### src/rtl/fetch_queue.sv
// ============================================================================
// fetch_queue : instruction fetch issue plus decode-side prefetch queue
// Optional macro FETCH_QUEUE_BYPASS_EN: empty-queue response forwarded to decode
// Revision    : 1.0
// ============================================================================
`default_nettype none

module fetch_queue #(
  parameter int              PC_W     = 16,
  parameter int              ADDR_W   = 14,
  parameter int              DATA_W   = 16,
  parameter int              DEPTH    = 4,
  parameter logic [PC_W-1:0] RESET_PC = '0
) (
  input  logic                       clk,
  input  logic                       reset,
  input  logic                       redirect_en,
  input  logic [PC_W-1:0]            redirect_pc,
  input  logic [DATA_W-1:0]          mem_rdata,
  input  logic                       id_ready,
  output logic                       mem_req,
  output logic [ADDR_W-1:0]          mem_addr,
  output logic [PC_W-1:0]            fetch_npc,
  output logic                       if_valid,
  output logic [DATA_W-1:0]          if_instr,
  output logic [PC_W-1:0]            if_npc,
  output logic [$clog2(DEPTH):0]     fill_level
);

  localparam int PTR_W = $clog2(DEPTH);
  localparam int CNT_W = PTR_W + 1;

  logic [PC_W-1:0]   fetch_pc_q;
  logic              inflight_q;
  logic [PC_W-1:0]   infl_npc_q;
  logic [CNT_W-1:0]  count_q, count_d;
  logic [PTR_W-1:0]  rd_ptr_q, wr_ptr_q;
  logic [DATA_W-1:0] instr_q [DEPTH];
  logic [PC_W-1:0]   npc_q   [DEPTH];

  logic resp_valid, wr_en, rd_en, pop;

  // A response that lands during a redirect belongs to the old path.
  assign resp_valid = inflight_q & ~redirect_en;
  assign mem_req    = ~reset & ~redirect_en &
                      (({1'b0, count_q} + {{CNT_W{1'b0}}, inflight_q}) < (CNT_W+1)'(DEPTH));
  assign mem_addr   = fetch_pc_q[ADDR_W-1:0];
  assign fetch_npc  = fetch_pc_q + PC_W'(1);
  assign fill_level = count_q;

`ifdef FETCH_QUEUE_BYPASS_EN
  logic byp;
  always_comb begin
    byp      = resp_valid & (count_q == '0);
    if_valid = (count_q != '0) | byp;
    if_instr = byp ? mem_rdata  : instr_q[rd_ptr_q];
    if_npc   = byp ? infl_npc_q : npc_q[rd_ptr_q];
    pop      = if_valid & id_ready & ~redirect_en;
    wr_en    = resp_valid & ~(byp & id_ready);
    rd_en    = pop & ~byp;
  end
`else
  always_comb begin
    if_valid = (count_q != '0);
    if_instr = instr_q[rd_ptr_q];
    if_npc   = npc_q[rd_ptr_q];
    pop      = if_valid & id_ready & ~redirect_en;
    wr_en    = resp_valid;
    rd_en    = pop;
  end
`endif

  always_comb begin
    count_d = count_q;
    case ({wr_en, rd_en})
      2'b10:   count_d = count_q + CNT_W'(1);
      2'b01:   count_d = count_q - CNT_W'(1);
      default: count_d = count_q;
    endcase
  end

  always_ff @(posedge clk) begin
    if (reset) begin
      fetch_pc_q <= RESET_PC;
      inflight_q <= 1'b0;
      infl_npc_q <= '0;
      count_q    <= '0;
      rd_ptr_q   <= '0;
      wr_ptr_q   <= '0;
      for (int i = 0; i < DEPTH; i++) begin
        instr_q[i] <= '0;
        npc_q[i]   <= '0;
      end
    end else if (redirect_en) begin
      fetch_pc_q <= redirect_pc;
      inflight_q <= 1'b0;
      count_q    <= '0;
      rd_ptr_q   <= '0;
      wr_ptr_q   <= '0;
    end else begin
      inflight_q <= mem_req;
      if (mem_req) begin
        fetch_pc_q <= fetch_npc;
        infl_npc_q <= fetch_npc;
      end
      if (wr_en) begin
        instr_q[wr_ptr_q] <= mem_rdata;
        npc_q[wr_ptr_q]   <= infl_npc_q;
        wr_ptr_q          <= wr_ptr_q + PTR_W'(1);
      end
      if (rd_en) rd_ptr_q <= rd_ptr_q + PTR_W'(1);
      count_q <= count_d;
    end
  end

`ifndef SYNTHESIS
  always_ff @(posedge clk) begin
    if (!reset && !redirect_en)
      assert (!(wr_en && count_q == CNT_W'(DEPTH)))
        else $error("fetch_queue: push into full queue");
  end
`endif

endmodule

`default_nettype wire

### config.mk
export PLATFORM = asap7
export DESIGN_NAME = fetch_queue
export DESIGN_NICKNAME = d
export VERILOG_FILES = /design/src/rtl/fetch_queue.sv
export SDC_FILE = /design/constraint.sdc
export NUM_CORES = 1
export LEC_CHECK = 0
export BUFFER_PORTS_ARGS = -buffer_cell BUFx2_ASAP7_75t_R
export CAP_MARGIN = 20
export CORE_AREA = 1.2 1.2 23.5 23.7
export CORNER = WC
export CTS_CLUSTER_DIAMETER = 8
export DETAILED_ROUTE_END_ITERATION = 10
export DIE_AREA = 0 0 24.7 24.9
export SLEW_MARGIN = 40
export SYNTH_ARGS = -nofsm -noshare
export SYNTH_HDL_FRONTEND = slang
export SYNTH_SLANG_ARGS = --single-unit
### constraint.sdc
# times in ps, capacitances in fF
create_clock -name clk -period 1020 [get_ports clk]
set_clock_uncertainty 15 [all_clocks]
set_input_delay 51 -clock clk [delete_from_list [all_inputs] [get_ports clk]]
set_output_delay 51 -clock clk [all_outputs]
set_load 2 [all_outputs]
==> results.toml, run 1 <==
[timing]
hold_viol = 0
fin_crit_sh = 0.652
maxSlewViolCount = 0
finalSetupTns_ps = 0
rsz0062_at_grt = "false"
finalSetupViolations = 0
worstMarginPinSlew_ps = 184
fin_ws_ps = 354
clock.fmax_ghz = 1.50
relSlewSlack = 0.424
holdWs_ps = 8.94
fin_crit_ps = 666

[yosys]
ys_async_sr_fraction = 0
syn_area_um2 = 123
synth_fp_nets = 997
ys_seq_elements = 170
yosys_warnings = 1
syn_inst = 961
synth_area_per_cell_um2 = 0.128
ys_seq_area_frac = 0.403
ys.flop_type = "DFFHQNx1"
synth.distinct_cells = 38

[detailed_routing]
routedWlPerCell_um = 2.29
vias_per_cell = 7.20
wl_mm = 2.80
via_count = 8835
dr.pass1.iters = 4
drt_iter0_markers = 190
antenna_left = 0
drc = 0

[die]
core_area_um2 = 493
io_pins = 103
dieHeight_um = 24.9
row_count = 82
initial_core_util = 0.250
die-area_um2 = 615
dieWidth_um = 24.7

[critical_path]
critPathMaxStageDelay_ps = 145
critical-path-slowest-cell = "DFFHQNx1"
cp-start-kind = "register"
cpMostUsedCell = "BUFx2"
path_cells = "NOR3x1 > OR3x1 > BUFx2 > INVx2 > BUFx6f > BUFx2"
critPathMaxFanout = 20
critPathCaptureType = "output pin"
crit_type = "reg -> out"
worstPathArrival_ps = 600
cp.required_ps = 954

[final_layout]
final_cell_mix = "BUFx2 (173), DFFHQNx1 (168), INVx1 (95), AO21x1 (92), OAI21x1 (91)"
drive_above_1_share = 0.358
antennaDiodeCount = 0
final_common_cell = "BUFx2"
fillers = 2165
nets = 1086
syn_to_final_growth_pct = 16.6

[grt]
grt_pass1_vias = 7885
busiest_layer = "M2"
grt.m2_usage = 0.138
grt_usage = 0.0547
grt_pass1_wl_mm = 4.29
grtUsagem4 = 0.0153
grt_max_degree = 61
grt-ovfl-total = 0
gr-usage-m3 = 0.101

[place]
dpl.hpwl_mm = 1.85
routabilityCongestion = 0.511
io_buffers = 102
dp_slack_ps = 395

[clock_tree]
htree_levels = 4
cts_buffer_depth = 2
cts_sinks = 170
cts_setup_buffers = 0
cts-buffers-inserted = 17
cts_tree = "built"
clock_latency_ps = 118
cts-root-buf = "BUFx8"
clk_pin_slew_ps = 21

[power]
leakagePower_uw = 2.01
vdd_drop_max_uv = 1270
p_per_area_nw_per_um2 = 2730
fin_total_pwr_uw = 393

[flow_run]
drv_cap = 0

[status]
status = "finished, final reports clean"

[min_path]
hold_path.class = "in -> reg"
final cells by class:
type	instances	area [um2]	area share
multi-input cells	565	59.0	0.411
flip-flops and latches	170	49.6	0.346
repair buffers	198	16.3	0.114
clock buffers	21	6.74	0.0469
well taps	164	4.78	0.0333
inverters	98	4.34	0.0303
clock inverters	11	2.73	0.0190
what timing repair did:
item / CTS / global route
hold buffers: 63 / 3
endpoints found under the hold margin: 81 / 3
resized for setup: 0 / 0
critical path, delay by kind of cell, from the launching register on:
kind                   cells  cell delay, ps
DFF                        1             145
and+or+nand+nor            2             131
buffers and inverters      4             197
state kept, by name, indices dropped and copies added, names as in the netlist, named ones only:
signal,count
npc_q,64
infl_npc_q,16
wr_ptr_q,2
inflight_q,1
rd_ptr_q,2
fetch_pc_q,16
instr_q,64
fill_level,3
cells by family after synthesis:
logic type / synth area share
AO/OA/AOI/OAI: 0.302
buffers and inverters: 0.118
flip-flops: 0.403
XOR/XNOR: 0.0195
AND/OR/NAND/NOR: 0.157
layer usage:
metal / wire length, um / up-vias / part of all wire
M1: - / 3419 / -
M2: 1240 / 4903 / 0.44
M3: 1280 / 452 / 0.46
M4: 229 / 61 / 0.082
M5: 56 / 0 / 0.020
M6: 0 / 0 / 0
M7: 0 / - / 0
per-stage QoR:
step / cell area (um2) / utilization / cells
after global routing: 144 / 0.291 / 1227
final: 144 / 0.291 / 1227
after global placement: 126 / 0.256 / 1111
after floorplan: 123 / - / 961
after detailed placement: 128 / 0.259 / 1121
after CTS: 142 / 0.287 / 1216
worst paths after layout:
check / start / endpoint / slack (ps) / depth (start not counted)
hold / removal: redirect_pc[8] / fetch_pc_q[8] / 9 / 4
setup reg to reg: inflight_q / infl_npc_q[15] / 446 / 7
hold reg to reg: npc_q[3][6] / npc_q[3][6] / 62 / 1
setup / recovery: inflight_q / mem_req / 354 / 6
cell usage after synthesis, types with 2 or more instances:
master	n	share of area
DFFHQNx1	170	0.40
BUFx2	111	0.066
INVx1	97	0.034
AO21x1	92	0.065
OAI21x1	91	0.086
OR3x1	64	0.045
OA21x2	59	0.049
NAND2x1	50	0.036
NOR2x1	44	0.031
OA211x2	36	0.034
AO32x1	23	0.022
AND2x2	17	0.012
OAI22x1	16	0.019
XNOR2x2	13	0.017
OR4x1	10	0.0083
BUFx6f	7	0.0083
AND3x1	6	0.0043
AND4x1	6	0.0050
AOI21x1	6	0.0057
BUFx3	6	0.0043
OR2x2	6	0.0043
OA31x2	5	0.0089
NOR3x1	4	0.0052
AO221x2	3	0.0039
BUFx4f	3	0.0028
AO221x1	2	0.0024
OR5x1	2	0.0019
XOR2x2	2	0.0026
power by group:
part	internal, uW	total [uW]	switching [uW]	leakage (uW)
Clock	119	194	74.9	0.171
Combinational	16.4	33.7	15.8	1.41
Sequential	160	165	4.46	0.437
Total	295	393	95.2	2.01
(Power assumes the default switching activity.)
==> inputs of run 2 (changes only) <==
==> constraint.sdc (replaced) <==
# times in ps, capacitances in fF
create_clock -name clk -period 600 [get_ports clk]
set_clock_uncertainty 15 [all_clocks]
set_input_delay 30 -clock clk [delete_from_list [all_inputs] [get_ports clk]]
set_output_delay 30 -clock clk [all_outputs]
set_load 2 [all_outputs]
==> results.toml, run 2 (synthesized netlist as in run 1, its figures left out) <==
[detailed_routing]
vias_per_cell = 6.95
drc = 0
dr_wl_m3_mm = 1.29
routedWlPerCell_um = 2.21
antenna_left = 0
wl_m4_um = 231
via_count = 8846
wl_mm = 2.81
drt_iter0_markers = 198
dr.pass1.iters = 4
m2_length_mm = 1.23

[place]
dpl.hpwl_mm = 1.83
routabilityCongestion = 0.519
io_buffers = 102

[clock_tree]
clock_latency_ps = 116
cts_sinks = 170
cts_buffer_depth = 2
cts-buffers-inserted = 17
clk_pin_slew_ps = 21
cts-root-buf = "BUFx8"
cts_tree = "built"
htree_levels = 4

[timing]
fin_crit_sh = 0.962
finalSetupTns_ps = 0
finalSetupViolations = 0
maxSlewViolCount = 0
worstMarginPinSlew_ps = 178
clock.fmax_ghz = 1.73
hold_viol = 0
rsz0062_at_grt = "false"
holdWs_ps = 6.49
relSlewSlack = 0.443
fin_crit_ps = 577

[final_layout]
drive_above_1_share = 0.387
antennaDiodeCount = 0
top_regs = "instr_q: 64 flops, npc_q: 64 flops"
final_cell_mix = "BUFx2 (223), DFFHQNx1 (167), INVx1 (95), AO21x1 (92), OAI21x1 (91)"
nets = 1132
final_common_cell = "BUFx2"
syn_to_final_growth_pct = 17.8

[die]
initial_core_util = 0.250
dieWidth_um = 24.7
die-area_um2 = 615
io_pins = 103
dieHeight_um = 24.9
row_count = 82
core_area_um2 = 493

[grt]
grt_max_degree = 78
grt_pass1_vias = 8097
grt_pass1_wl_mm = 4.32
grt-ovfl-total = 0
grt_usage = 0.0549

[critical_path]
critPathMaxFanout = 7
cp-start-kind = "register"
critPathCaptureType = "output pin"
cp.required_ps = 555
crit_type = "reg -> out"
worstPathArrival_ps = 532

[min_path]
hold_path.class = "in -> reg"

[flow_run]
drv_cap = 0

[power]
p_per_area_nw_per_um2 = 4530
leakagePower_uw = 2.06
fin_total_pwr_uw = 657
vdd_drop_max_uv = 2320

[status]
status = "finished, final reports clean"
-- run 2: cell types whose count changed in the layout (fill, tap and decap cells not counted), moves of 2 or more --
cell,before,now
BUFx2,173,223
BUFx3,8,10
BUFx4f,1,4
BUFx5,3,5
BUFx6f,6,1
CKINVDCx5p33,4,0
DFFHQNx2,0,2
INVx5,0,2
-- run 2: path summary, 6_finish.rpt --
path                        end  cells after the start     startpoint  slack (ps)
setup reg to reg  fetch_pc_q[5]                      7  fill_level[0]          86
setup / recovery  fetch_npc[15]                      5  fetch_pc_q[7]          23
hold / removal    fill_level[1]                      5       id_ready           6
hold reg to reg    npc_q[3][11]                      1   npc_q[3][11]          62
-- run 2: per-layer routing --
metal	global-route usage	up-vias	part of all wire
M7	0	-	0
M3	0.104	425	0.46
M2	0.135	4857	0.44
M4	0.0163	53	0.082
M5	0.0125	0	0.022
M6	0	0	0
M1	-	3511	-
-- run 2: per-stage QoR --
step / utilization / worst slack (ps) / std cells / cell area (um2)
final: 0.294 / 22.6 / 1273 / 145
after global routing: 0.294 / 6.06 / 1273 / 145
after CTS: 0.291 / 5.10 / 1264 / 143
after detailed placement: 0.259 / 117 / 1123 / 127
after global placement: 0.257 / 125 / 1117 / 127
after floorplan: - / 158 / 961 / 123
-- run 2: final cells by class --
cell class | count | area (um2)
inverters | 98 | 4.33
repair buffers | 244 | 19.2
fillers | 2187 | 348
multi-input cells | 565 | 59.0
flip-flops and latches | 170 | 49.6
well taps | 164 | 4.78
clock buffers | 25 | 7.06
clock inverters | 7 | 0.977
-- run 2: repair_timing --
action	4_1_cts	5_1_grt
hold buffers	109	0
resized for setup	0	2
endpoints found under the setup margin	0	3
setup buffers	0	5
hold endpoints to repair	94	0
-- run 2: power breakdown --
group | internal (uW) | total, uW | switching, uW | leakage, uW
Combinational | 29.2 | 58.5 | 27.8 | 1.46
Clock | 202 | 318 | 116 | 0.166
Sequential | 273 | 280 | 7.14 | 0.437
-- run 2: worst max-delay path, stage by stage (launching register included) --
cell	delay [ps]
DFFHQNx1	111
OR4x1	92
OR3x1	78
OR3x1	58
XNOR2x2	46
BUFx2	31
==> inputs of run 3 (changes only) <==
--- a/config.mk
+++ b/config.mk
@@ -7,11 +7,11 @@
 export LEC_CHECK = 0
 export BUFFER_PORTS_ARGS = -buffer_cell BUFx2_ASAP7_75t_R
 export CAP_MARGIN = 20
-export CORE_AREA = 1.2 1.2 23.5 23.7
+export CORE_AREA = 1.2 1.2 18.1 30.9
 export CORNER = WC
 export CTS_CLUSTER_DIAMETER = 8
 export DETAILED_ROUTE_END_ITERATION = 10
-export DIE_AREA = 0 0 24.7 24.9
+export DIE_AREA = 0 0 19.3 32.1
 export SLEW_MARGIN = 40
 export SYNTH_ARGS = -nofsm -noshare
 export SYNTH_HDL_FRONTEND = slang
==> results.toml, run 3 (synthesized netlist as in run 1, its figures left out) <==
[critical_path]
critPathMaxStageDelay_ps = 116
cp-start-kind = "register"
cp.required_ps = 555
worstPathArrival_ps = 537
critPathMaxFanout = 8
critical-path-slowest-cell = "DFFHQNx1"
crit_type = "reg -> out"
path_cells = "OR5x1 > OR3x1 > OR3x1 > XNOR2x2 > BUFx2"
critPathCaptureType = "output pin"
cpMostUsedCell = "OR3x1"

[timing]
fin_crit_sh = 0.970
fin_crit_ps = 582
holdWs_ps = 3.97
rsz0062_at_grt = "false"
finalSetupTns_ps = 0
clock.fmax_ghz = 1.72
worstMarginPinSlew_ps = 180
relSlewSlack = 0.438
hold_viol = 0
finalSetupViolations = 0
maxSlewViolCount = 0

[die]
row_count = 109
io_pins = 103
initial_core_util = 0.248
die-area_um2 = 620
core_area_um2 = 496
dieWidth_um = 19.3
dieHeight_um = 32.1

[place]
dpl.hpwl_mm = 1.99
dp.cells = 1190
routabilityCongestion = 0.516
io_buffers = 102
dpl-instance-area_um2 = 131

[final_layout]
multi_input_area_um2 = 59.0
syn_to_final_growth_pct = 21.3
antennaDiodeCount = 0
fin_cells = 1343
top_regs = "instr_q: 64 flops, npc_q: 64 flops"
nets = 1148
final_cell_mix = "BUFx2 (226), DFFHQNx1 (168), INVx1 (95), AO21x1 (92), OAI21x1 (91)"
final_common_cell = "BUFx2"
drive_above_1_share = 0.394
fin_area_um2 = 149
fillers = 2177
final_core_util = 0.301
seqCellArea_um2 = 49.6

[detailed_routing]
drt_iter0_markers = 237
wl_mm = 2.88
antenna_left = 0
via_count = 8949
dr.pass1.iters = 4
routedWlPerCell_um = 2.14
drc = 0
vias_per_cell = 6.66

[clock_tree]
cts_tree = "built"
cts-buffers-inserted = 17
cts_buffer_depth = 2
clock_latency_ps = 117
htree_levels = 4
cts_sinks = 170
clk_pin_slew_ps = 22
cts-root-buf = "BUFx8"

[grt]
grt_pass1_wl_mm = 4.49
grt_usage = 0.0572
grt_max_degree = 49
grt_pass1_vias = 8359
grt-ovfl-total = 0

[flow_run]
drv_cap = 0

[min_path]
hold_path.class = "in -> reg"

[status]
status = "finished, final reports clean"

[power]
p_per_area_nw_per_um2 = 4340
leakagePower_uw = 2.11
vdd_drop_max_uv = 2120
==> run 3: report_power, final <==
part / leakage (uW) / internal, uW / switching (uW)
Sequential: 0.437 / 272 / 6.75
Combinational: 1.52 / 30.2 / 28.4
Clock: 0.158 / 183 / 126
Total: 2.11 / 485 / 161
==> run 3: worst paths after layout <==
kind | to | cells past startpoint | slack, ps | startpoint
max | fetch_npc[15] | 5 | 18 | fetch_pc_q[1]
max reg2reg | fetch_pc_q[11] | 8 | 81 | fill_level[0]
min reg2reg | npc_q[3][9] | 1 | 62 | npc_q[3][9]
min | fill_level[1] | 5 | 4 | id_ready
==> run 3: final cells by class <==
cell class	count	share of cell area
multi-input combinational	565	0.395
sequential	170	0.332
timing repair buffer	260	0.142
tap	218	0.0425
clock buffer	20	0.0406
inverter	98	0.0290
clock inverter	12	0.0190
==> run 3: what timing repair did <==
item / 4_1_cts / 5_1_grt
endpoints found under the hold margin: 88 / 1
setup endpoints to repair: 0 / 1
gates resized for setup: 0 / 0
setup buffers: 0 / 5
hold buffers: 109 / 1
==> run 3: through the flow <==
step | worst slack, ps | total power, uW
3_3_place_gp | 111 | 337
5_1_grt | 0.176 | 664
4_1_cts | 9.03 | 652
3_5_place_dp | 98.7 | 339
2_1_floorplan | 158 | 326
6_report | 18.3 | 648
==> run 3: critical path: cells and delay by family (launching register included) <==
family,cells,cell delay [ps]
flops,1,116
xor+xnor,1,47
simple gates,3,222
buf+inv,1,32
==> run 3: per-layer routing <==
layer	vias up	wire, um	GRT usage
M7	-	0	0
M6	0	0	0
M5	0	54	0.0144
M4	43	225	0.0153
M3	399	1480	0.120
M2	4964	1120	0.127
M1	3543	-	-
